Note: the PDK is modified. The flow below ran on ASAP7 with modified .lib files, in which the cells' delays, pin capacitances and power were randomly rescaled. The results are therefore not those of the original ASAP7. The other PDK files (.lef, .gds, wire RC) are unchanged.

<file path="config.mk">
export PLATFORM = asap7
export DESIGN_NAME = cache_mem_bridge
export DESIGN_NICKNAME = d
export VERILOG_FILES = /design/src/rtl/cache_mem_bridge.sv
export SDC_FILE = /design/constraint.sdc
export NUM_CORES = 1
export LEC_CHECK = 0
export BC_NLDM_LIB_FILES = /design/modified/asap7sc7p5t_AO_RVT_FF_nldm_211120.lib /design/modified/asap7sc7p5t_INVBUF_RVT_FF_nldm_220122.lib /design/modified/asap7sc7p5t_OA_RVT_FF_nldm_211120.lib /design/modified/asap7sc7p5t_SIMPLE_RVT_FF_nldm_211120.lib /design/modified/asap7sc7p5t_SEQ_RVT_FF_nldm_220123.lib
export BUFFER_PORTS_ARGS = -buffer_cell BUFx2_ASAP7_75t_R
export CAP_MARGIN = 20
export CORE_MARGIN = 1
export CORE_UTILIZATION = 47
export CORNER = BC
export CTS_BUF_LIST = BUFx8_ASAP7_75t_R
export DETAILED_ROUTE_END_ITERATION = 12
export PLACE_DENSITY = 0.71
export SYNTH_ARGS = -nofsm -noshare
export SYNTH_HDL_FRONTEND = slang
export SYNTH_SLANG_ARGS = --single-unit
</file>
<file path="constraint.sdc">
# times in ps, capacitances in fF
create_clock -name clk -period 150 [get_ports clk]
set_input_delay 7.5 -clock clk [delete_from_list [all_inputs] [get_ports clk]]
set_output_delay 7.5 -clock clk [all_outputs]
set_load 5 [all_outputs]
</file>
<file path="src/rtl/cache_mem_bridge.sv">
// cache_mem_bridge
//   Converts cache line refills and line writebacks into single-word
//   transactions on a request / addr_ok / data_ok memory bus. One writeback
//   line is buffered internally; refill words stream back to the cache as
//   ret_valid / ret_last beats. Only one bus transaction is in flight at a time,
//   and reads take priority over writes.
// Ports:
//   clk, resetn                      clock, asynchronous active-low reset
//   rd_req/rd_addr/rd_rdy            refill request handshake
//   ret_valid/ret_last/ret_data      refill word stream (no backpressure)
//   wr_req/wr_addr/wr_data/wr_rdy    writeback request handshake (full line)
//   mem_req/mem_wr/mem_addr/mem_wdata  word request to memory
//   mem_addr_ok/mem_data_ok/mem_rdata  memory accept / completion / read data
module cache_mem_bridge #(
   parameter int BYTES_PER_LINE = 64,
   parameter int WORDS_PER_LINE = BYTES_PER_LINE / 4,
   parameter int LINE_WIDTH     = WORDS_PER_LINE * 32,
   parameter int OFFSET_WIDTH   = $clog2(BYTES_PER_LINE)
) (
   input  logic                  clk,
   input  logic                  resetn,
   input  logic                  rd_req,
   input  logic [31:0]           rd_addr,
   output logic                  rd_rdy,
   output logic                  ret_valid,
   output logic                  ret_last,
   output logic [31:0]           ret_data,
   input  logic                  wr_req,
   input  logic [31:0]           wr_addr,
   input  logic [LINE_WIDTH-1:0] wr_data,
   output logic                  wr_rdy,
   output logic                  mem_req,
   output logic                  mem_wr,
   output logic [31:0]           mem_addr,
   output logic [31:0]           mem_wdata,
   input  logic                  mem_addr_ok,
   input  logic                  mem_data_ok,
   input  logic [31:0]           mem_rdata
);

   localparam int CNT_W = $clog2(WORDS_PER_LINE);
   localparam int TAG_W = 32 - OFFSET_WIDTH;
   localparam logic [CNT_W-1:0] LAST_WORD = CNT_W'(WORDS_PER_LINE - 1);

   typedef enum logic [2:0] {
      S_IDLE    = 3'd0,
      S_RD_REQ  = 3'd1,
      S_RD_WAIT = 3'd2,
      S_WR_REQ  = 3'd3,
      S_WR_WAIT = 3'd4
   } state_e;

   state_e                state_q, state_d;
   logic                  rd_pend_q, rd_pend_d;
   logic [TAG_W-1:0]      rd_line_q, rd_line_d;
   logic [CNT_W-1:0]      rd_cnt_q, rd_cnt_d;
   logic                  wbuf_valid_q, wbuf_valid_d;
   logic [TAG_W-1:0]      wbuf_line_q, wbuf_line_d;
   logic [LINE_WIDTH-1:0] wbuf_data_q, wbuf_data_d;
   logic [CNT_W-1:0]      wr_cnt_q, wr_cnt_d;

   logic                  rd_hit_wbuf_s;
   logic                  rd_accept_s;
   logic                  wr_accept_s;
   logic [LINE_WIDTH-1:0] wbuf_shift_s;
   logic                  unused_s;

   // The line offset bits of both request addresses are deliberately ignored.
   assign unused_s = ^{rd_addr[OFFSET_WIDTH-1:0], wr_addr[OFFSET_WIDTH-1:0]};

   // A refill of the line still sitting in the write buffer must wait until
   // the buffer drains, otherwise it would read stale memory.
   assign rd_hit_wbuf_s = wbuf_valid_q && (rd_addr[31:OFFSET_WIDTH] == wbuf_line_q);
   assign rd_rdy        = !rd_pend_q && !rd_hit_wbuf_s;
   assign wr_rdy        = !wbuf_valid_q;
   assign rd_accept_s   = rd_req && rd_rdy;
   assign wr_accept_s   = wr_req && wr_rdy;

   // Current write word sits at the bottom of the shifted line.
   assign wbuf_shift_s  = wbuf_data_q >> {wr_cnt_q, 5'b00000};

   // Next-state, request acceptance and bus/return outputs.
   always_comb begin
      state_d      = state_q;
      rd_pend_d    = rd_pend_q;
      rd_line_d    = rd_line_q;
      rd_cnt_d     = rd_cnt_q;
      wbuf_valid_d = wbuf_valid_q;
      wbuf_line_d  = wbuf_line_q;
      wbuf_data_d  = wbuf_data_q;
      wr_cnt_d     = wr_cnt_q;
      mem_req      = 1'b0;
      mem_wr       = 1'b0;
      mem_addr     = 32'h0000_0000;
      mem_wdata    = 32'h0000_0000;
      ret_valid    = 1'b0;
      ret_last     = 1'b0;
      ret_data     = 32'h0000_0000;

      // Acceptance never collides with completion below: a read is only
      // accepted with no read pending, a write only with the buffer empty.
      if (rd_accept_s) begin
         rd_pend_d = 1'b1;
         rd_line_d = rd_addr[31:OFFSET_WIDTH];
         rd_cnt_d  = {CNT_W{1'b0}};
      end else begin
         rd_pend_d = rd_pend_q;
      end

      if (wr_accept_s) begin
         wbuf_valid_d = 1'b1;
         wbuf_line_d  = wr_addr[31:OFFSET_WIDTH];
         wbuf_data_d  = wr_data;
         wr_cnt_d     = {CNT_W{1'b0}};
      end else begin
         wbuf_valid_d = wbuf_valid_q;
      end

      case (state_q)
         S_IDLE: begin
            if (rd_pend_q) begin
               state_d = S_RD_REQ;
            end else if (wbuf_valid_q) begin
               state_d = S_WR_REQ;
            end else begin
               state_d = S_IDLE;
            end
         end
         S_RD_REQ: begin
            mem_req  = 1'b1;
            mem_addr = {rd_line_q, rd_cnt_q, 2'b00};
            if (mem_addr_ok) begin
               state_d = S_RD_WAIT;
            end else begin
               state_d = S_RD_REQ;
            end
         end
         S_RD_WAIT: begin
            if (mem_data_ok) begin
               ret_valid = 1'b1;
               ret_data  = mem_rdata;
               ret_last  = (rd_cnt_q == LAST_WORD);
               if (rd_cnt_q == LAST_WORD) begin
                  rd_pend_d = 1'b0;
                  rd_cnt_d  = {CNT_W{1'b0}};
                  state_d   = S_IDLE;
               end else begin
                  rd_cnt_d  = rd_cnt_q + CNT_W'(1);
                  state_d   = S_RD_REQ;
               end
            end else begin
               state_d = S_RD_WAIT;
            end
         end
         S_WR_REQ: begin
            mem_req   = 1'b1;
            mem_wr    = 1'b1;
            mem_addr  = {wbuf_line_q, wr_cnt_q, 2'b00};
            mem_wdata = wbuf_shift_s[31:0];
            if (mem_addr_ok) begin
               state_d = S_WR_WAIT;
            end else begin
               state_d = S_WR_REQ;
            end
         end
         S_WR_WAIT: begin
            // Back to IDLE after every write word so a pending refill can
            // slip in between writeback words.
            if (mem_data_ok) begin
               state_d = S_IDLE;
               if (wr_cnt_q == LAST_WORD) begin
                  wbuf_valid_d = 1'b0;
                  wr_cnt_d     = {CNT_W{1'b0}};
               end else begin
                  wr_cnt_d     = wr_cnt_q + CNT_W'(1);
               end
            end else begin
               state_d = S_WR_WAIT;
            end
         end
         default: begin
            state_d = S_IDLE;
         end
      endcase
   end

   // FSM state register.
   always_ff @(posedge clk or negedge resetn) begin
      if (!resetn) begin
         state_q <= S_IDLE;
      end else begin
         state_q <= state_d;
      end
   end

   // Read tracker and write buffer registers.
   always_ff @(posedge clk or negedge resetn) begin
      if (!resetn) begin
         rd_pend_q    <= 1'b0;
         rd_line_q    <= {TAG_W{1'b0}};
         rd_cnt_q     <= {CNT_W{1'b0}};
         wbuf_valid_q <= 1'b0;
         wbuf_line_q  <= {TAG_W{1'b0}};
         wbuf_data_q  <= {LINE_WIDTH{1'b0}};
         wr_cnt_q     <= {CNT_W{1'b0}};
      end else begin
         rd_pend_q    <= rd_pend_d;
         rd_line_q    <= rd_line_d;
         rd_cnt_q     <= rd_cnt_d;
         wbuf_valid_q <= wbuf_valid_d;
         wbuf_line_q  <= wbuf_line_d;
         wbuf_data_q  <= wbuf_data_d;
         wr_cnt_q     <= wr_cnt_d;
      end
   end

endmodule

</file>
<file path="asap7_excerpts/config.mk">
# Excerpt of asap7/config.mk
# A value set with ?= is a default, which the design's own settings replace.
export DONT_USE_CELLS          = *x1p*_ASAP7* *xp*_ASAP7*
export DONT_USE_CELLS          += SDF* ICG*
export IO_PLACER_H             ?= M4
export IO_PLACER_V             ?= M5
export MIN_ROUTING_LAYER       ?= M2
export MIN_CLK_ROUTING_LAYER   ?= M4
export MAX_ROUTING_LAYER       ?= M7
</file>
<file path="asap7_excerpts/tech.lef">
# Excerpt of asap7/lef/asap7_tech_1x_201209.lef
LAYER M2
  TYPE ROUTING ;
  DIRECTION HORIZONTAL ;
  WIDTH 0.018 ;
  PITCH 0.045 0.036 ;
END M2
LAYER M3
  TYPE ROUTING ;
  DIRECTION VERTICAL ;
  PITCH 0.036 ;
  WIDTH 0.018 ;
END M3
LAYER M4
  TYPE ROUTING ;
  DIRECTION HORIZONTAL ;
  PITCH 0.048 ;
  WIDTH 0.024 ;
END M4
LAYER M5
  TYPE ROUTING ;
  DIRECTION VERTICAL ;
  PITCH 0.048 ;
  WIDTH 0.024 ;
END M5
LAYER M6
  TYPE ROUTING ;
  DIRECTION HORIZONTAL ;
  PITCH 0.064 ;
  WIDTH 0.032 ;
END M6
LAYER M7
  TYPE ROUTING ;
  DIRECTION VERTICAL ;
  PITCH 0.064 ;
  WIDTH 0.032 ;
  TYPE ROUTING ;
  DIRECTION VERTICAL ;
END M7
# Excerpt of asap7/lef/asap7sc7p5t_28_R_1x_220121a.lef
SITE asap7sc7p5t
  CLASS CORE ;
  SIZE 0.054 BY 0.270 ;
END asap7sc7p5t
</file>
<file path="asap7_excerpts/setRC.tcl">
# Excerpt of asap7/setRC.tcl
# Resistance in kohm and capacitance in fF, per um of wire. Final timing uses extracted values instead.
set_layer_rc -layer M2 -resistance 4.62311E-02 -capacitance 1.84542E-01
set_layer_rc -layer M3 -resistance 3.63251E-02 -capacitance 1.53955E-01
set_layer_rc -layer M4 -resistance 2.03083E-02 -capacitance 1.89434E-01
set_layer_rc -layer M5 -resistance 1.93005E-02 -capacitance 1.71593E-01
set_layer_rc -layer M6 -resistance 1.18619E-02 -capacitance 1.76146E-01
set_layer_rc -layer M7 -resistance 1.25311E-02 -capacitance 1.47030E-01
set_wire_rc -signal -resistance 3.23151E-02 -capacitance 1.73323E-01
set_wire_rc -clock -resistance 5.13971E-02 -capacitance 1.44549E-01
</file>
<file path="asap7_excerpts/modified/cells.lib">
/* modified .lib (not the original values) */
/* Excerpt of the modified library that the flow read. Cells: for some kinds of gate, the type with
   the most total area after synthesis of run 1. It also covers part of the worst setup path after
   layout of run 1. Some of that path's arcs have their delay table, with only the index points near
   the path's slews and loads. Where several tables fit an arc's edges, the slowest sets its delay;
   tables that set no delay on this path are left out. Further tables are examples, with their first
   few index points only. Units and nominal conditions, the same in each file, are given once.
   Everything else is left out. */
/* /design/modified/asap7sc7p5t_AO_RVT_FF_nldm_211120.lib (modified) */
library (asap7sc7p5t_AO_RVT_FF_nldm_211120) {
  delay_model : table_lookup;
  capacitive_load_unit (1,ff);
  leakage_power_unit : "1pW";
  time_unit : "1ps";
  voltage_unit : "1V";
  input_threshold_pct_fall : 50;
  input_threshold_pct_rise : 50;
  nom_voltage : 0.77;
  output_threshold_pct_fall : 50;
  output_threshold_pct_rise : 50;
  slew_lower_threshold_pct_fall : 10;
  slew_lower_threshold_pct_rise : 10;
  slew_upper_threshold_pct_fall : 90;
  slew_upper_threshold_pct_rise : 90;
  lu_table_template (delay_template_7x7_x1) {
    variable_1 : input_net_transition;
    variable_2 : total_output_net_capacitance;
  }
  power_lut_template (power_template_7x7_x1) {
    variable_1 : input_transition_time;
    variable_2 : total_output_net_capacitance;
  }
  cell (AO21x1_ASAP7_75t_R) {
    area : 0.08748;
    leakage_power () {
      value : 91.0368;
    }
    pin (Y) {
      direction : output;
      function : "(A1 * A2) + (B)";
      timing () {
        related_pin : "A1";
        timing_sense : positive_unate;
        timing_type : combinational;
        cell_rise (delay_template_7x7_x1) {
          index_1 ("5, 10, 20");
          index_2 ("0.72, 1.44, 2.88");
          values ( \
            "6.39886, 7.57931, 9.69368", \
            "6.85448, 8.03686, 10.1484", \
            "7.60885, 8.81286, 10.9469" \
          );
        }
      }
      internal_power () {
        related_pin : "B";
        when : "(!A1 * !A2)";
        rise_power (power_template_7x7_x1) {
          index_1 ("5, 10");
          index_2 ("0.72, 1.44, 2.88");
          values ( \
            "0.135774, 0.142161, 0.1477", \
            "0.129254, 0.13451, 0.140244" \
          );
        }
      }
    }
    pin (A1) {
      direction : input;
      capacitance : 0.502206;
    }
    pin (A2) {
      direction : input;
      capacitance : 0.51368;
    }
    pin (B) {
      direction : input;
      capacitance : 0.513915;
    }
  }
}
/* /design/modified/asap7sc7p5t_INVBUF_RVT_FF_nldm_220122.lib (modified) */
library (asap7sc7p5t_INVBUF_RVT_FF_nldm_211120) {
  lu_table_template (delay_template_7x7_x1) {
    variable_1 : input_net_transition;
    variable_2 : total_output_net_capacitance;
  }
  cell (BUFx2_ASAP7_75t_R) {
    area : 0.0729;
    leakage_power () {
      value : 93.9369;
    }
    pin (Y) {
      direction : output;
      function : "A";
    }
    pin (A) {
      direction : input;
      capacitance : 0.507797;
    }
  }
  cell (BUFx3_ASAP7_75t_R) {
    area : 0.08748;
    pin (Y) {
      direction : output;
      function : "A";
      timing () {
        related_pin : "A";
        timing_sense : positive_unate;
        timing_type : combinational;
        cell_fall (delay_template_7x7_x1) {
          index_1 ("5, 10, 20");
          index_2 ("5.76, 11.52");
          values ( \
            "9.57122, 12.3539", \
            "10.504, 13.2878", \
            "12.2937, 15.0849" \
          );
        }
      }
    }
    pin (A) {
      direction : input;
      capacitance : 0.610291;
    }
  }
  cell (INVx1_ASAP7_75t_R) {
    area : 0.04374;
    leakage_power () {
      value : 29.0284;
    }
    pin (Y) {
      direction : output;
      function : "!A";
      timing () {
        related_pin : "A";
        timing_sense : negative_unate;
        timing_type : combinational;
        cell_rise (delay_template_7x7_x1) {
          index_1 ("5, 10, 20");
          index_2 ("0.72, 1.44, 2.88");
          values ( \
            "2.98587, 4.12121, 6.34439", \
            "3.83558, 5.088, 7.30116", \
            "5.03808, 6.70167, 9.32309" \
          );
        }
      }
    }
    pin (A) {
      direction : input;
      capacitance : 0.594833;
    }
  }
}
/* /design/modified/asap7sc7p5t_OA_RVT_FF_nldm_211120.lib (modified) */
library (asap7sc7p5t_OA_RVT_FF_nldm_211120) {
  lu_table_template (delay_template_7x7_x1) {
    variable_1 : input_net_transition;
    variable_2 : total_output_net_capacitance;
  }
  power_lut_template (power_template_7x7_x1) {
    variable_1 : input_transition_time;
    variable_2 : total_output_net_capacitance;
  }
  cell (OA211x2_ASAP7_75t_R) {
    area : 0.11664;
    leakage_power () {
      value : 95.5869;
    }
    pin (Y) {
      direction : output;
      function : "(A1 * B * C) + (A2 * B * C)";
      timing () {
        related_pin : "C";
        timing_sense : positive_unate;
        timing_type : combinational;
        when : "(A1 * A2 * B)";
        cell_fall (delay_template_7x7_x1) {
          index_1 ("5, 10");
          index_2 ("1.44, 2.88, 5.76");
          values ( \
            "21.1721, 23.4375, 27.0368", \
            "22.3631, 24.6389, 28.2481" \
          );
        }
      }
      internal_power () {
        related_pin : "C";
        when : "(!A1 * A2 * B)";
        rise_power (power_template_7x7_x1) {
          index_1 ("5, 10, 20");
          index_2 ("1.44, 2.88, 5.76");
          values ( \
            "0.263639, 0.270531, 0.281139", \
            "0.261195, 0.267853, 0.278553", \
            "0.25816, 0.263785, 0.267066" \
          );
        }
      }
    }
    pin (A1) {
      direction : input;
      capacitance : 0.470814;
    }
    pin (A2) {
      direction : input;
      capacitance : 0.496265;
    }
    pin (B) {
      direction : input;
      capacitance : 0.380205;
    }
    pin (C) {
      direction : input;
      capacitance : 0.389117;
    }
  }
}
/* /design/modified/asap7sc7p5t_SIMPLE_RVT_FF_nldm_211120.lib (modified) */
library (asap7sc7p5t_SIMPLE_RVT_FF_nldm_250407) {
  lu_table_template (delay_template_7x7) {
    variable_1 : input_net_transition;
    variable_2 : total_output_net_capacitance;
  }
  cell (AND3x1_ASAP7_75t_R) {
    area : 0.08748;
    cell_leakage_power : 63.1927;
    leakage_power () {
      value : 63.1927;
    }
    pin (Y) {
      direction : output;
      function : "(A * B * C)";
      timing () {
        related_pin : "A";
        timing_sense : positive_unate;
        timing_type : combinational;
        cell_rise (delay_template_7x7) {
          index_1 ("5, 10, 20");
          index_2 ("0.72, 1.44");
          values ( \
            "14.1103, 16.4036", \
            "15.2352, 17.5157", \
            "17.465, 19.7575" \
          );
        }
      }
    }
    pin (A) {
      direction : input;
      capacitance : 0.431193;
    }
    pin (B) {
      direction : input;
      capacitance : 0.404215;
    }
    pin (C) {
      direction : input;
      capacitance : 0.425975;
    }
  }
  cell (NAND2x1_ASAP7_75t_R) {
    area : 0.08748;
    cell_leakage_power : 100.771;
    leakage_power () {
      value : 100.771;
    }
    pin (Y) {
      direction : output;
      function : "(!A) + (!B)";
      timing () {
        related_pin : "B";
        timing_sense : negative_unate;
        timing_type : combinational;
        cell_fall (delay_template_7x7) {
          index_1 ("5, 10, 20");
          index_2 ("0.72, 1.44");
          values ( \
            "4.82564, 6.27916", \
            "5.90387, 7.64451", \
            "7.15015, 9.46074" \
          );
        }
      }
    }
    pin (A) {
      direction : input;
      capacitance : 0.917133;
    }
    pin (B) {
      direction : input;
      capacitance : 0.918467;
    }
  }
  cell (NOR2x1_ASAP7_75t_R) {
    area : 0.08748;
    cell_leakage_power : 34.4047;
    leakage_power () {
      value : 34.4047;
    }
    pin (Y) {
      direction : output;
      function : "(!A * !B)";
      timing () {
        related_pin : "A";
        timing_sense : negative_unate;
        timing_type : combinational;
        cell_rise (delay_template_7x7) {
          index_1 ("5, 10, 20");
          index_2 ("0.72, 1.44, 2.88");
          values ( \
            "5.76612, 7.3715, 10.5114", \
            "6.80184, 8.45846, 11.6141", \
            "8.13618, 10.1113, 13.6177" \
          );
        }
      }
    }
    pin (A) {
      direction : input;
      capacitance : 0.81708;
    }
    pin (B) {
      direction : input;
      capacitance : 0.828143;
    }
  }
  cell (OR3x1_ASAP7_75t_R) {
    area : 0.08748;
    cell_leakage_power : 89.5522;
    leakage_power () {
      value : 89.5522;
    }
    pin (Y) {
      direction : output;
      function : "(A) + (B) + (C)";
      timing () {
        related_pin : "C";
        timing_sense : positive_unate;
        timing_type : combinational;
        cell_fall (delay_template_7x7) {
          index_1 ("5, 10");
          index_2 ("1.44, 2.88");
          values ( \
            "20.0837, 23.917", \
            "20.8787, 24.7111" \
          );
        }
      }
    }
    pin (A) {
      direction : input;
      capacitance : 0.588326;
    }
    pin (B) {
      direction : input;
      capacitance : 0.551868;
    }
    pin (C) {
      direction : input;
      capacitance : 0.581641;
    }
  }
  cell (TIEHIx1_ASAP7_75t_R) {
    area : 0.04374;
    cell_leakage_power : 0.856198;
    leakage_power () {
      value : 0.856198;
    }
    pin (H) {
      direction : output;
      function : "1";
    }
  }
  cell (XNOR2x1_ASAP7_75t_R) {
    area : 0.17496;
    cell_leakage_power : 129.77;
    leakage_power () {
      value : 129.77;
    }
    pin (Y) {
      direction : output;
      function : "(A * B) + (!A * !B)";
      timing () {
        related_pin : "A";
        timing_sense : non_unate;
        timing_type : combinational;
        cell_rise (delay_template_7x7) {
          index_1 ("5, 10");
          index_2 ("0.72, 1.44");
          values ( \
            "6.52379, 8.26697", \
            "7.90376, 9.61409" \
          );
        }
      }
    }
    pin (A) {
      direction : input;
      capacitance : 1.32816;
    }
    pin (B) {
      direction : input;
      capacitance : 1.3424;
    }
  }
}
/* /design/modified/asap7sc7p5t_SEQ_RVT_FF_nldm_220123.lib (modified) */
library (asap7sc7p5t_SEQ_RVT_FF_nldm_220123) {
  lu_table_template (delay_template_7x7) {
    variable_1 : input_net_transition;
    variable_2 : total_output_net_capacitance;
  }
  power_lut_template (passive_power_template_7x1) {
    variable_1 : input_transition_time;
  }
  cell (DFFASRHQNx1_ASAP7_75t_R) {
    area : 0.37908;
    leakage_power () {
      value : 263.126;
    }
    pin (QN) {
      direction : output;
      function : "IQN";
      timing () {
        related_pin : "CLK";
        timing_sense : non_unate;
        timing_type : rising_edge;
        cell_rise (delay_template_7x7) {
          index_1 ("5, 10, 20");
          index_2 ("1.44, 2.88");
          values ( \
            "21.4522, 24.5419", \
            "22.2605, 25.3517", \
            "23.6959, 26.7868" \
          );
        }
      }
    }
    pin (CLK) {
      direction : input;
      capacitance : 0.442774;
      internal_power () {
        when : "(!D * !RESETN * !SETN * !QN)";
        rise_power (passive_power_template_7x1) {
          index_1 ("5, 10, 20");
          values ( \
            "0.317775, 0.313177, 0.308723" \
          );
        }
      }
    }
    pin (D) {
      direction : input;
      capacitance : 0.548618;
    }
    pin (RESETN) {
      direction : input;
      capacitance : 0.70656;
    }
    pin (SETN) {
      direction : input;
      capacitance : 1.02472;
    }
    ff (IQN,IQNN) {
      clear : "!SETN";
      clocked_on : "CLK";
      next_state : "!D";
      preset : "!RESETN";
    }
  }
}
</file>
Results with the modified .lib:
# Cells and area after synthesis of run 1, for the excerpt's cell types
[synth_cell_usage]
columns = ["cell", "n", "total_area_um2"]
rows = [
  ["DFFASRHQNx1", 577, 218.729],
  ["AO21x1", 621, 54.325],
  ["OA211x2", 288, 33.592],
  ["AND3x1", 328, 28.693],
  ["NOR2x1", 289, 25.282],
  ["BUFx2", 326, 23.765],
  ["NAND2x1", 262, 22.920],
  ["INVx1", 314, 13.734],
  ["OR3x1", 102, 8.923],
  ["XNOR2x1", 12, 2.100],
  ["BUFx3", 7, 0.612],
  ["TIEHIx1", 1, 0.044],
  ["other types (20)", 222, 26.652],
  ["total", 3349, 459.372],
]

# Worst setup path after layout of run 1, arc by arc
# Extracted parasitics: loads include the wires, and delays are computed at the effective capacitance, not at the whole load.
[layout_launch]
kind = "register to output"
launch_clk_at_ps = 38.5
[layout_arcs]
columns = ["cell", "pins", "edge_in_out", "wire_delay_in_ps", "input_slew_ps", "fanout", "output_load_fF", "arc_delay_ps", "out_arrival_ps"]
rows = [
  ["DFFASRHQNx1", "CLK -> QN", "rise -> rise", 0.0, 6.2, 2, 2.43, 23.7, 62.3],
  ["BUFx6f", "A -> Y", "rise -> rise", 0.1, 13.2, 7, 12.81, 8.8, 71.2],
  ["BUFx12f", "A -> Y", "rise -> rise", 5.4, 19.2, 7, 11.52, 9.6, 86.1],
  ["BUFx12f", "A -> Y", "rise -> rise", 1.7, 8.2, 8, 8.57, 7.5, 95.3],
  ["NAND2x1", "B -> Y", "rise -> fall", 1.2, 6.5, 1, 0.74, 5.2, 101.7],
  ["OA211x2", "C -> Y", "fall -> fall", 0.1, 6.9, 1, 0.73, 20.5, 122.3],
  ["OR3x1", "C -> Y", "fall -> fall", 0.1, 7.3, 1, 1.88, 21.5, 143.8],
  ["OA211x2", "B -> Y", "fall -> fall", 0.4, 13.9, 1, 1.39, 22.0, 166.2],
  ["OA21x2", "A1 -> Y", "fall -> fall", 0.2, 8.7, 1, 2.20, 14.8, 181.2],
  ["BUFx3", "A -> Y", "fall -> fall", 0.4, 8.1, 1, 6.05, 9.7, 191.3],
]
[layout_capture]
arrival_ps = 192.4
required_ps = 142.5
setup_slack_ps = -49.9

Results with the modified .lib:
==> run summary, run 1 <==
The total count of max-transition violations in the final report was 0. The run gives 32 as the count of different cell masters after synthesis. For this design the top-level I/O count stands at 716. The per-cell routed wire length came out at 2.77 µm. Total count of hold-check failures in the final report: 0. The async set-reset flop share out of synthesis was 100%. For the worst path setup slack after routing, the log shows -49.9 ps. The cell accounting for the most synthesized area was DFFASRHQNx1_ASAP7_75t_R. For the detailed-router iteration count before antenna repair, the log shows 4. On the critical path the largest part of the delay comes from compound AO/OA/AOI/OAI gates.

The HPWL reported at the end of detailed placement is 10700 µm, and the total negative slack is -1629 ps. IR analysis of the VDD net gives a maximum drop of 0.0141 V. Sorting the synthesized cells by area gives the leading types as DFFASRHQNx1_ASAP7_75t_R, AO21x1_ASAP7_75t_R, OA211x2_ASAP7_75t_R, AND3x1_ASAP7_75t_R, NOR2x1_ASAP7_75t_R. After detailed routing, the total wire length is 19600 µm. The run gives 0 as the total inserted antenna cells. The tools report the kind of start point of the critical path as a register.

The maximum net fanout on the critical path was 8. By count the netlist is led by AO21x1_ASAP7_75t_R, DFFASRHQNx1_ASAP7_75t_R, AND3x1_ASAP7_75t_R. The transition time at the pin with the least slew margin works out to 114 ps.

Summing the sequential cell areas from Yosys gives 47.6% of the chip area. The finished cells cover 728 µm². The pin count of the biggest net entering global routing is 79. The setup path with the least slack is of type reg2out. The run gives 143 ps as the required time of the critical path.

Of the available clock period, the critical path in the final layout requires 133%. After clock tree synthesis, the clock-pin slew on the worst setup and hold paths is 7 ps. The setup-violating endpoint count in the final report was 76; the global-route wire length before repair was 22300 µm. The sequential cells in the finished layout cover a total of 219 µm².

Summed over all layers, the global routing overflow is 0. Post-synthesis to final-layout area growth: 58.4%. The most critical setup path has its startpoint at wr_cnt_q[0]$_DFF_PN0_. The tools report the reg-to-reg critical path startpoint as wbuf_valid_q$_DFF_PN0_. For this design the static power due to leakage is 455 nW.

Counting the fill cells in the layout gives 3656. For the number of clock sinks, the log shows 577. The run gives 3 as the number of levels in the clock H-tree. The fraction of post-synthesis cell area in the top cell type by area was 47.6%; the number of buffers added by the clock tree synthesis step was 74. The detail-routed via count per cell came out at 7.36. The gate count after technology mapping is 3349, and the worst-skew pair later-pin latency is 39 ps. The tools report the buffer cell driving the clock tree root as BUFx8_ASAP7_75t_R.

The logs give 64.3% for the remaining max-slew budget at the tightest pin and 0 for the remaining antenna violation count. The via count of the first global-routing pass is 38246. Among all flip-flop cells after synthesis, the most frequent one is DFFASRHQNx1_ASAP7_75t_R. The logs give 969 µm² for the core region area and 1554 for the number of DRC markers in iteration 0. Most frequent cell after synthesis: AO21x1_ASAP7_75t_R. The via count of the routed design was 52028; the multi-input combinational cell area was 206 µm².

Starting density of the core: 47.4%. The worst clock skew on the final layout is 3.24 ps, and the number of buffers inserted by port buffering is 701. The vertical extent of the die is 33.3 µm, and the buffer and inverter count on the worst path is 4. The number of remaining DRC errors was 0; the die width was 33.3 µm. Placer's final routability congestion estimate: 0.603. The run gives 1110 µm² as the die outline area. TritonCTS built the clock tree.

No sink is reached through more buffers than the 3 on the longest clock path. The tool flagged a number of max-cap violations equal to 0. Traced cell by cell, the critical path runs through BUFx6f -> BUFx12f -> BUFx12f -> NAND2x1 -> OA211x2 -> OR3x1 -> OA211x2 -> OA21x2 -> BUFx3.

The net count of the finished layout came out at 7343. Setup repair after global routing could not meet its margin everywhere. Across every metal layer, demand over resource in global routing totals 16.1%. Fraction of final layout cells sized beyond drive strength 1: 53.2%. The min-delay analysis places its worst path in the category in2async. The run finished, with violations left. After floorplanning, the core was divided into 115 placement rows.

The endpoint type of the worst setup path is a primary output. Derived from the worst setup path, the maximum achievable clock frequency is 5000 MHz. In this run the mean area of a mapped cell was 0.137 µm².

The netlist area before placement was 459 µm². The clock period minus final worst setup slack is 200 ps, and the flip-flop and latch count after synthesis is 577. The final reports fail on negative setup slack.

The count of synthesis-stage warnings from yosys came out at 1. The post-detailed-placement cell area was 539 µm²; the delay of the slowest cell on the worst path was 24 ps. STA puts the critical path data arrival time at 192 ps.

The power per standard cell area was 31200 nW/µm². For this design, the slowest cell found on the critical path is DFFASRHQNx1_ASAP7_75t_R.
==> worst min-delay path, stage by stage <==
cell and delay [ps]:
BUFx2_ASAP7_75t_R 6, BUFx2_ASAP7_75t_R 6, BUFx2_ASAP7_75t_R 7, BUFx6f_ASAP7_75t_R 7, BUFx3_ASAP7_75t_R 14
==> sequential cells by signal, summed over array words and instances, names as in the netlist <==
name and count:
wbuf_data_q 512, rd_line_q 26, wbuf_line_q 26, rd_cnt_q 4
wr_cnt_q 4, state_q 3, rd_pend_q 1, wbuf_valid_q 1
==> kinds of logic after synthesis <==
logic type	count (synthesis)	share of synthesized area (%)
and+or+nand+nor	1074	20.6
AOI/OAI and AO/OA	1027	22.6
buffers and inverters	648	8.33
DFF	577	47.6
xor gates and xnor gates	21	0.771
other	2	0.0190
==> power breakdown <==
group	internal [mW]	switching, mW
Combinational	6.87	5.03
Sequential	5.15	0.443
Clock	3.05	2.14
==> through the flow <==
step	total power [mW]	instances	setup WS, ps	util (%)	hold slack [ps]
6_report	22.7	7069	-49.9	75.1	0.782
5_1_grt	23.0	7069	-54.7	75.1	-0.699
4_1_cts	21.0	5882	-49.6	65.5	-21.0
3_5_place_dp	14.7	4754	-8.15	55.6	11.1
3_3_place_gp	14.6	4754	-6.91	55.6	12.8
2_1_floorplan	12.6	3926	11.8	-	-1.46
==> repair_timing <==
item,4_1_cts,5_1_grt
endpoints found under the setup margin,125,92
pin swaps,52,87
setup buffers,15,20
gates cloned,4,14
hold buffers,981,1156
endpoints found under the hold margin,851,524
resized for setup,150,120
==> path summary, 6_finish.rpt <==
| check | slack, ps | depth (start not counted) | end |
|---|---|---|---|
| worst max-delay path | -50 | 9 | mem_wdata[8] |
| worst min-delay path | 0.8 | 5 | wbuf_data_q[110]$_DFFE_PN0P_ |
| worst max register to register | -2 | 6 | wbuf_data_q[278]$_DFFE_PN0P_ |
| worst min register to register | 24 | 2 | wbuf_data_q[504]$_DFFE_PN0P_ |
| max in group asynchronous | 71 | 7 | wbuf_line_q[15]$_DFFE_PN0P_ |
| min in group clk | 2 | 6 | wbuf_data_q[20]$_DFFE_PN0P_ |
==> placed cells by master (no fill, tap or decap), drive strengths merged <==
master | netlist | routed
TIELO | 1 | 2
OA22 | 1 | 1
NOR2 | 289 | 289
OAI22 | 2 | 2
OR5 | 1 | 1
OR2 | 4 | 4
INV | 314 | 352
NAND2 | 262 | 262
OR4 | 31 | 31
AO221 | 3 | 3
AO21 | 621 | 621
TIEHI | 1 | 577
NAND3 | 1 | 1
AND2 | 52 | 53
AO222 | 1 | 1
OR3 | 103 | 103
DFFASRHQN | 577 | 577
OA21 | 40 | 40
XNOR2 | 21 | 21
AO32 | 2 | 2
OA211 | 288 | 288
AND3 | 328 | 328
AO22 | 1 | 1
NOR3 | 1 | 1
OAI21 | 42 | 42
OA31 | 26 | 26
AND4 | 2 | 2
BUF | 334 | 3150
==> cell type report <==
type | instances | share of cell area [%]
clock buffers | 90 | 2.16
tie cells | 579 | 3.48
well taps | 288 | 1.15
multi-input cells | 2123 | 28.2
flip-flops and latches | 577 | 30.1
inverters | 314 | 1.89
repair buffers | 3060 | 32.7
clock inverters | 38 | 0.272
==> per-layer routing <==
| metal | GRT usage (%) | routed length, µm | vias to the layer above |
|---|---|---|---|
| M2 | 35.5 | 4930 | 26567 |
| M3 | 33.1 | 9730 | 6687 |
| M4 | 6.02 | 3310 | 1270 |
| M1 | - | - | 17469 |
| M5 | 4.69 | 1550 | 29 |
| M6 | 0 | 19 | 6 |
| M7 | 0 | 15 | - |
No activity file was read; power rests on OpenSTA's default activity.
==> run 2, diff against run 1 <==
- clock period: 150 -> 210 ps (I/O delays scaled with it)
Results with the modified .lib:
==> run 2 against run 1 <==
Compared with the run above: the flow still finishes with violations (negative setup slack); clock skew shrank 0.23 ps; flip-flop and latch count is the same; combinational power shrank 34%; critical path depth shrank 2; sequential power shrank 29%; count of clock-buffer cells in the layout grew 7; via count shrank 4.3%; register-to-register slack gained 10 ps; clock power shrank 27%; cell count shrank 3.7%; critical path type unchanged.
==> run summary, run 2 (synthesized netlist as in run 1, its figures left out) <==
The run finished, with violations left. Violations in the final reports: negative setup slack (unchanged). The critical path capture point was mem_wdata[13] (was mem_wdata[8]).

The tools report the setup-violating endpoint count in the final report as 11 (was 76). The M3 usage is 32.3% (was 33.1%), and the per-cell routed wire length is 2.67 µm (was 2.77 µm). The worst hold path class is in2reg (was in2async).

The wire length on M3 came out at 9020 µm (was 9730 µm). For the number of placed cells counting well taps, the log shows 4676 (was 4754). The total count of hold-check failures in the final report is 0 (unchanged), and the part of the cycle the worst path needs is 102%. The run gives 8 ps (was -2 ps) as the worst reg-to-reg setup slack.

The tools report the total non-filler cell area in the finished layout as 700 µm² (was 728 µm²). The number of buffers between clock root and the deepest sink is 3 (unchanged). Launch point of the worst path: wr_cnt_q[1]$_DFF_PN0_ (was wr_cnt_q[0]$_DFF_PN0_).

The number of remaining DRC errors was 0 (unchanged); the total routing resource utilization after global routing was 16.0% (was 16.1%). The run gives 3.01 ps (was 3.24 ps) as the worst clock skew on the final layout. The register clock-pin slew on the reported worst setup and hold paths is 7 ps (about the same).

Most common cell after layout, fill and taps aside: BUFx2_ASAP7_75t_R (unchanged). The kind of start point of the critical path was a register (unchanged). The buffer cell driving the clock tree root was BUFx8_ASAP7_75t_R (unchanged). The layer with the highest usage is M2 (unchanged). The die outline area was 1110 µm² (unchanged). The run gives 6807 (was 7069) as the final instance count without filler cells.

The detail-routed via count per cell was 7.31 (was 7.36). The arrival time at the worst endpoint came out at 203 ps (was 192 ps). TritonCTS built the clock tree. The M2 capacity usage during global routing was 35.6% (was 35.5%).

Required time of the critical path: 200 ps (was 143 ps). The clock period minus final worst setup slack is 214 ps. The vertical extent of the die is 33.3 µm (unchanged).

The run gives 7082 (was 7343) as the net count of the finished layout. The maximum ir drop on the vdd rail is 0.00927 V (was 0.0141 V), and the number of clock sinks is 577 (unchanged). The run gives 3 (unchanged) as the number of levels in the clock H-tree. The startpoint-to-endpoint class of the critical path is reg2out (unchanged). The total inserted antenna cells is 0 (unchanged), and the number of buffers inserted by port buffering is 701 (unchanged). The depth of the worst register-to-register path was 5 (was 6); the number of ports placed on the die boundary was 716 (unchanged). The detailed-router iteration count before antenna repair was 5 (was 4). The transition time at the pin with the least slew margin was 277 ps (was 114 ps); the maximum net fanout on the critical path was 54 (was 8). The remaining max-slew budget at the tightest pin was 13.5% (was 64.3%); the fraction of final layout cells sized beyond drive strength 1 was 51.3% (was 53.2%).

Setup repair after global routing could not meet its margin everywhere. The post-synthesis to final-layout area growth was 52.4% (was 58.4%). The total count of max-transition violations in the final report was 0 (unchanged); the global-route wire length before repair was 22200 µm (was 22300 µm). The number of buffers added by the clock tree synthesis step was 74 (unchanged); the total detailed-routing wirelength was 18200 µm (was 19600 µm). The routed length on M2 is 4800 µm (was 4930 µm). Setup slack at placement: 40.3 ps (was -8.15 ps). The number of flip-flops in the largest register was 512 (unchanged); the post-detailed-placement cell area was 530 µm² (was 539 µm²). The tools report the worst-skew pair later-pin latency as 40 ps (was 39 ps).

The number of rows in the core area is 115 (unchanged). The run gives 49782 (was 52028) as the via count of the routed design. The run gives 969 µm² (unchanged) as the core region area. The logs give 38473 (was 38246) for the via count of the first global-routing pass and 5.93% (was 6.02%) for the fraction of M4 tracks used by global routing.

For the cell leakage power, the log shows 423 nW (was 455 nW). For this run, the top clock speed supported by timing is 4680 MHz. Regs by FF count: wbuf_data_q x512, rd_line_q x26, wbuf_line_q x26 (unchanged).

The worst path setup slack after routing came out at -3.66 ps (was -49.9 ps). For the worst hold margin, the log shows 2.54 ps (was 0.782 ps). The fraction of the core area covered by cells at the end of the flow came out at 72.2% (was 75.1%). Destination of the worst register-to-register timing path: wbuf_data_q[105]$_DFFE_PN0P_ (was wbuf_data_q[278]$_DFFE_PN0P_). The run gives 0 (unchanged) as the remaining antenna violation count. The register name with the most flops is wbuf_data_q (unchanged). Pin count of the biggest net entering global routing: 101 (was 79). The reg-to-reg critical path startpoint is wbuf_valid_q$_DFF_PN0_ (unchanged). The power per standard cell area works out to 22300 nW/µm² (was 31200 nW/µm²).

The tools report the endpoint type of the worst setup path as a primary output (unchanged). Most frequent cells in the layout: BUFx2_ASAP7_75t_R, AO21x1_ASAP7_75t_R, DFFASRHQNx1_ASAP7_75t_R, TIEHIx1_ASAP7_75t_R, INVx1_ASAP7_75t_R (unchanged). The HPWL reported at the end of detailed placement was 10200 µm (was 10700 µm); the leftover overflow at the end of global routing was 0 (unchanged). The run gives 3140 µm (was 3310 µm) as the total length of routed M4 wires. The die width is 33.3 µm (unchanged).

Number of DRC markers in iteration 0: 1379 (was 1554). The starting density of the core came out at 47.4% (unchanged). The max-capacitance violation count was 0 (unchanged). The run gives 0.597 (was 0.603) as the placer's final routability congestion estimate.
-- run 2: cell count changes in the layout (fill, tap and decap cells not counted), moves of 3 or more --
cell                 previous run  this run
INVx1_ASAP7_75t_R             338       335
NAND2x2_ASAP7_75t_R            12         5
AND2x4_ASAP7_75t_R             33         0
BUFx3_ASAP7_75t_R             132        82
BUFx12f_ASAP7_75t_R            18        12
BUFx2_ASAP7_75t_R            2771      2644
NAND2x1_ASAP7_75t_R           250       257
BUFx6f_ASAP7_75t_R            117        46
INVx2_ASAP7_75t_R               8         5
AND2x2_ASAP7_75t_R             18        51
BUFx4_ASAP7_75t_R               7         3
BUFx8_ASAP7_75t_R              90        98
-- run 2: routing by layer --
metal	share of wire, %	up-vias
M7	0.22	-
M6	0.083	18
M5	6.4	20
M4	17	1051
M3	50	6115
M2	26	25636
M1	-	16942
-- run 2: what timing repair did --
action,CTS,global route
endpoints found under the hold margin,691,518
gates cloned,7,3
setup endpoints to repair,26,32
gates resized for setup,41,66
pin swaps,13,55
setup buffers,12,17
hold buffers,967,1000
-- run 2: critical path, cell delays in order (launching register included) --
cell and delay (ps):
DFFASRHQNx1_ASAP7_75t_R 23, INVx1_ASAP7_75t_R 8, BUFx6f_ASAP7_75t_R 9, OA211x2_ASAP7_75t_R 34, OR3x2_ASAP7_75t_R 27, AND3x4_ASAP7_75t_R 20
OA21x2_ASAP7_75t_R 14, BUFx6f_ASAP7_75t_R 8
-- run 2: layout make-up --
class,count,area [µm²]
Clock inverter,30,1.47
Timing Repair Buffer,2800,212
Multi-Input combinational cell,2122,203
Tap cell,288,8.40
Clock buffer,97,17.0
Fill cell,3953,269
Inverter,314,13.8
Sequential cell,577,219
Tie cell,579,25.3
-- run 2: metrics by stage --
stage | power, mW | TNS (ps)
floorplan | 8.99 | 0
global placement | 10.1 | 0
detailed placement | 10.1 | 0
CTS | 14.7 | 0
global route | 15.9 | -160
finish | 15.6 | -17.3
-- run 2: how the worst min path moves through the flow --
stage | from | end | slack, ps | cells past startpoint
floorplan | resetn | rd_cnt_q[0]$_DFF_PN0_ | 2 | 0
global placement | resetn | wbuf_data_q[155]$_DFFE_PN0P_ | 16 | 1
detailed placement | resetn | wbuf_data_q[192]$_DFFE_PN0P_ | 15 | 1
CTS | wr_data[53] | wbuf_data_q[53]$_DFFE_PN0P_ | -19 | 3
global route | rd_addr[9] | rd_line_q[3]$_DFFE_PN0P_ | -0.4 | 6
finish | rd_addr[9] | rd_line_q[3]$_DFFE_PN0P_ | 3 | 6
-- run 2: power breakdown --
group / internal, mW / switching, mW
Combinational: 4.38 / 3.46
Clock: 2.33 / 1.48
Sequential: 3.68 / 0.304
Total: 10.4 / 5.25
==> run 3, diff against run 2 <==
- ABC_AREA: default -> 1
Results with the modified .lib:
==> run 3 against run 2 <==
Compared with the run above: the flow finishes with violations (negative hold slack, negative setup slack); highest routed layer unchanged; fmax shrank 5.1%; power fell by 2.4%; flip-flop and latch count unchanged; core utilization grew 0.39 points; sequential share of layout area is 0.49 points higher; first-iteration DRC count shrank 15%; clock skew increased by 0.61 ps; cell count fell by 2.8%; largest cell class unchanged; global-route usage down 0.99 points.
==> run summary, run 3 <==
The run finished, with violations left. Violations in the final reports: negative hold slack, negative setup slack (was negative setup slack). The fraction of post-synthesis cell area in the top cell type by area was 48.7% (was 47.6%).

The tools report the count of different cell masters after synthesis as 29 (was 32). The final instance count without filler cells was 6618 (was 6807). The end of the worst hold path is wbuf_data_q[138]$_DFFE_PN0P_ (was rd_line_q[3]$_DFFE_PN0P_). The part of the power in the clock network is 23.0% (was 24.4%). The flip-flop and latch count after synthesis came out at 577 (unchanged). The post-detailed-placement cell area is 524 µm² (was 530 µm²), and the remaining max-slew budget at the tightest pin is 34.3% (was 13.5%). The clock period minus final worst setup slack is 225 ps (was 214 ps).

The tools report the startpoint of the most critical hold path as wr_data[138] (was rd_addr[9]). The total negative slack is -220 ps (was -17.3 ps), and the instance count along the most critical hold path is 5 (was 6). The switching power is 6.13 mW (was 5.25 mW). The logs give 45483 (was 49782) for the via count of the routed design and 0.00974 V (was 0.00927 V) for the maximum ir drop on the vdd rail.

The number of remaining DRC errors was 0 (unchanged). The part of the cycle the worst path needs was 107% (was 102%); the number of rows in the core area was 114 (was 115). The filler cell count in the final layout is 3910 (was 3953), and the post-synthesis average cell area is 0.146 µm² (was 0.137 µm²).

The core region area came out at 949 µm² (was 969 µm²). The total detailed-routing wirelength was 16300 µm (was 18200 µm). For the timing-limited maximum frequency, the log shows 4440 MHz (was 4680 MHz). The detail-routed via count per cell is 6.87 (was 7.31). Commonest register cell after synthesis: DFFASRHQNx1_ASAP7_75t_R (unchanged). The tools report the setup slack at placement as 56.9 ps (was 40.3 ps). Regs by FF count: wbuf_data_q x512, rd_line_q x26, wbuf_line_q x26 (unchanged). Gate count after technology mapping: 3075 (was 3349).

The run gives 9.13 mW (was 10.4 mW) as the internal power component. The vertical extent of the die was 32.9 µm (was 33.3 µm); the number of ports placed on the die boundary was 716 (unchanged). The remaining antenna violation count came out at 0 (unchanged). The async set-reset flop share out of synthesis is 100% (unchanged), and the proportion of total power due to net switching is 40.2% (was 33.6%).

The most frequent cell after synthesis was AO21x1_ASAP7_75t_R (unchanged). The sum of internal, switching and leakage power came out at 15.3 mW (was 15.6 mW). For the number of clock sinks, the log shows 577 (unchanged). The run gives 15.1% (was 16.0%) as the total routing resource utilization after global routing. The count of synthesis-stage warnings from yosys was 1 (unchanged). The kind of start point of the critical path is a register (unchanged). The reg-to-reg critical path startpoint is wbuf_valid_q$_DFF_PN0_ (unchanged). For the worst path setup slack after routing, the log shows -15.1 ps (was -3.66 ps).

Net count of the finished layout: 6901 (was 7082). Post-synth top cells: AO21x1_ASAP7_75t_R, DFFASRHQNx1_ASAP7_75t_R, NOR2x1_ASAP7_75t_R (was AO21x1_ASAP7_75t_R, DFFASRHQNx1_ASAP7_75t_R, AND3x1_ASAP7_75t_R). The tools report the fraction of the core area covered by cells at the end of the flow as 72.6% (was 72.2%). The most common cell after layout, fill and taps aside is BUFx2_ASAP7_75t_R (unchanged).

The startpoint-to-endpoint class of the critical path is reg2out (unchanged). The depth of the worst register-to-register path came out at 7 (was 5). Area contributors post-synth: DFFASRHQNx1_ASAP7_75t_R, AO21x1_ASAP7_75t_R, NOR2x1_ASAP7_75t_R, AOI21x1_ASAP7_75t_R, NAND2x1_ASAP7_75t_R (was DFFASRHQNx1_ASAP7_75t_R, AO21x1_ASAP7_75t_R, OA211x2_ASAP7_75t_R, AND3x1_ASAP7_75t_R, NOR2x1_ASAP7_75t_R).

For the sequential cell fraction of total power, the log shows 25.6% (was 25.5%). The arrival time at the worst endpoint was 215 ps (was 203 ps). Most frequent cells in the layout: BUFx2_ASAP7_75t_R, AO21x1_ASAP7_75t_R, DFFASRHQNx1_ASAP7_75t_R, TIEHIx1_ASAP7_75t_R, NOR2x1_ASAP7_75t_R (was BUFx2_ASAP7_75t_R, AO21x1_ASAP7_75t_R, DFFASRHQNx1_ASAP7_75t_R, TIEHIx1_ASAP7_75t_R, INVx1_ASAP7_75t_R).

The number of buffers between clock root and the deepest sink was 3 (unchanged); the post-synthesis sequential area ratio was 48.7% (was 47.6%). The transition time at the pin with the least slew margin is 210 ps (was 277 ps). The total inserted antenna cells was 0 (unchanged).

The fraction of final layout cells sized beyond drive strength 1 came out at 46.8% (was 51.3%). The tools report the worst-skew pair later-pin latency as 40 ps (about the same). The total count of hold-check failures in the final report was 235 (was 0).

The worst hold path class was in2reg (unchanged). The logs give 1177 (was 1379) for the number of DRC markers in iteration 0 and 1080 µm² (was 1110 µm²) for the die outline area. The detailed-router iteration count before antenna repair was 6 (was 5); the number of flip-flops in the largest register was 512 (unchanged).

The setup-violating endpoint count in the final report is 25 (was 11). For the global-route wire length before repair, the log shows 20200 µm (was 22200 µm). TritonCTS built the clock tree. The HPWL reported at the end of detailed placement was 9540 µm (was 10200 µm); the register clock-pin slew on the reported worst setup and hold paths was 8 ps (was 7 ps).

The tools report the required time of the critical path as 200 ps (about the same). Number of levels in the clock H-tree: 3 (unchanged). The tools report the starting density of the core as 47.3% (was 47.4%). The maximum net fanout on the critical path was 81 (was 54); the post-CTS repair timing setup buffer count was 0 (was 12). The tools report the via count of the first global-routing pass as 35384 (was 38473).

Total count of max-transition violations in the final report: 0 (unchanged). Destination of the worst register-to-register timing path: wbuf_data_q[178]$_DFFE_PN0P_ (was wbuf_data_q[105]$_DFFE_PN0P_). The placer's final routability congestion estimate was 0.592 (was 0.597); the number of buffers inserted by port buffering was 701 (unchanged).

Register name with the most flops: wbuf_data_q (unchanged). The number of buffers added by the clock tree synthesis step came out at 74 (unchanged). Cell leakage power: 378 nW (was 423 nW). The logs give 0 (unchanged) for the max-capacitance violation count and 51.4% (was 50.2%) for the combinational cell fraction of total power. The worst reg-to-reg setup slack was 35 ps (was 8 ps). The die width was 32.9 µm (was 33.3 µm); the worst clock skew on the final layout was 3.62 ps (was 3.01 ps).

The logs give 0 (unchanged) for the leftover overflow at the end of global routing and 449 µm² (was 459 µm²) for the netlist area before placement. The pin count of the biggest net entering global routing is 103 (was 101), and the power per standard cell area is 22200 nW/µm² (was 22300 nW/µm²). For the total non-filler cell area in the finished layout, the log shows 689 µm² (was 700 µm²). Per-cell routed wire length: 2.46 µm (was 2.67 µm).

The tools report the buffer cell driving the clock tree root as BUFx8_ASAP7_75t_R (unchanged). The tools report the endpoint type of the worst setup path as a primary output (unchanged). The run gives -3.32 ps (was 2.54 ps) as the worst hold margin. The post-synthesis to final-layout area growth came out at 53.5% (was 52.4%). Cell accounting for the most synthesized area: DFFASRHQNx1_ASAP7_75t_R (unchanged).

The number of placed cells counting well taps was 4473 (was 4676).
-- run 3: cell count changes in the layout (fill, tap and decap cells not counted), moves of 36 or more --
cell                 delta
AND3x1_ASAP7_75t_R    -312
INVx1_ASAP7_75t_R     -107
OR3x1_ASAP7_75t_R      -93
BUFx2_ASAP7_75t_R      +80
AOI22x1_ASAP7_75t_R   +116
NOR2x1_ASAP7_75t_R    +269
AO221x1_ASAP7_75t_R    +56
NAND2x1_ASAP7_75t_R    -43
OA211x2_ASAP7_75t_R   -288
OAI21x1_ASAP7_75t_R    -40
OA21x2_ASAP7_75t_R     -36
AOI21x1_ASAP7_75t_R   +410
-- run 3: kinds of logic after synthesis --
kind of cell,count (synthesis),synth area share (%)
compound gates,1194,28.3
simple gates,836,16.4
flops,577,48.7
buf+inv,459,6.34
xor+xnor,7,0.266
other cells,2,0.0195
-- run 3: area by class of cell --
cell class | count | area [µm²] | share of cell area (%)
tie cells | 579 | 25.3 | 3.67
clock inverters | 37 | 2.17 | 0.315
repair buffers | 2811 | 209 | 30.3
multi-input cells | 2037 | 202 | 29.3
clock buffers | 84 | 14.7 | 2.13
flip-flops and latches | 577 | 219 | 31.7
inverters | 207 | 9.17 | 1.33
well taps | 286 | 8.34 | 1.21
-- run 3: per-layer routing --
layer,part of all wire (%),wire length (µm),GRT usage (%),up-vias
M4,17,2750,6.74,811
M1,-,-,-,16096
M2,28,4490,33.2,23741
M7,0.018,3,0,-
M5,5.4,885,4.56,14
M3,50,8150,29.8,4817
M6,0.080,13,0,4
-- run 3: timing repair --
action | in CTS | in global routing
resized for setup | 0 | 8
hold buffers | 920 | 1104
hold endpoints to repair | 759 | 568
endpoints found under the setup margin | 0 | 30
-- run 3: worst max-delay path: stages (launching register included) --
cell                     delay, ps
DFFASRHQNx1_ASAP7_75t_R         30
BUFx6f_ASAP7_75t_R              12
NAND2x1_ASAP7_75t_R             31
AOI22x1_ASAP7_75t_R              9
AO221x1_ASAP7_75t_R             14
AOI21x1_ASAP7_75t_R              4
BUFx2_ASAP7_75t_R               12
-- run 3: worst max-delay path by stage --
stage	start	end	depth (start not counted)
after global placement	wr_cnt_q[1]$_DFF_PN0_	mem_wdata[16]	7
final	wr_cnt_q[0]$_DFF_PN0_	mem_wdata[4]	6
after global routing	wr_cnt_q[0]$_DFF_PN0_	mem_wdata[4]	6
after detailed placement	wr_cnt_q[1]$_DFF_PN0_	mem_wdata[16]	7
after CTS	wr_cnt_q[1]$_DFF_PN0_	mem_wdata[16]	7
after floorplan	state_q[2]$_DFF_PN0_	ret_data[23]	6
-- run 3: power by group through the flow --
stage,Sequential [mW],Combinational [mW],Clock (mW)
3_3_place_gp,3.92,6.65,0
5_1_grt,3.92,8.11,3.63
2_1_floorplan,3.86,5.18,0
4_1_cts,3.89,7.11,3.47
3_5_place_dp,3.93,6.67,0
6_report,3.91,7.85,3.51
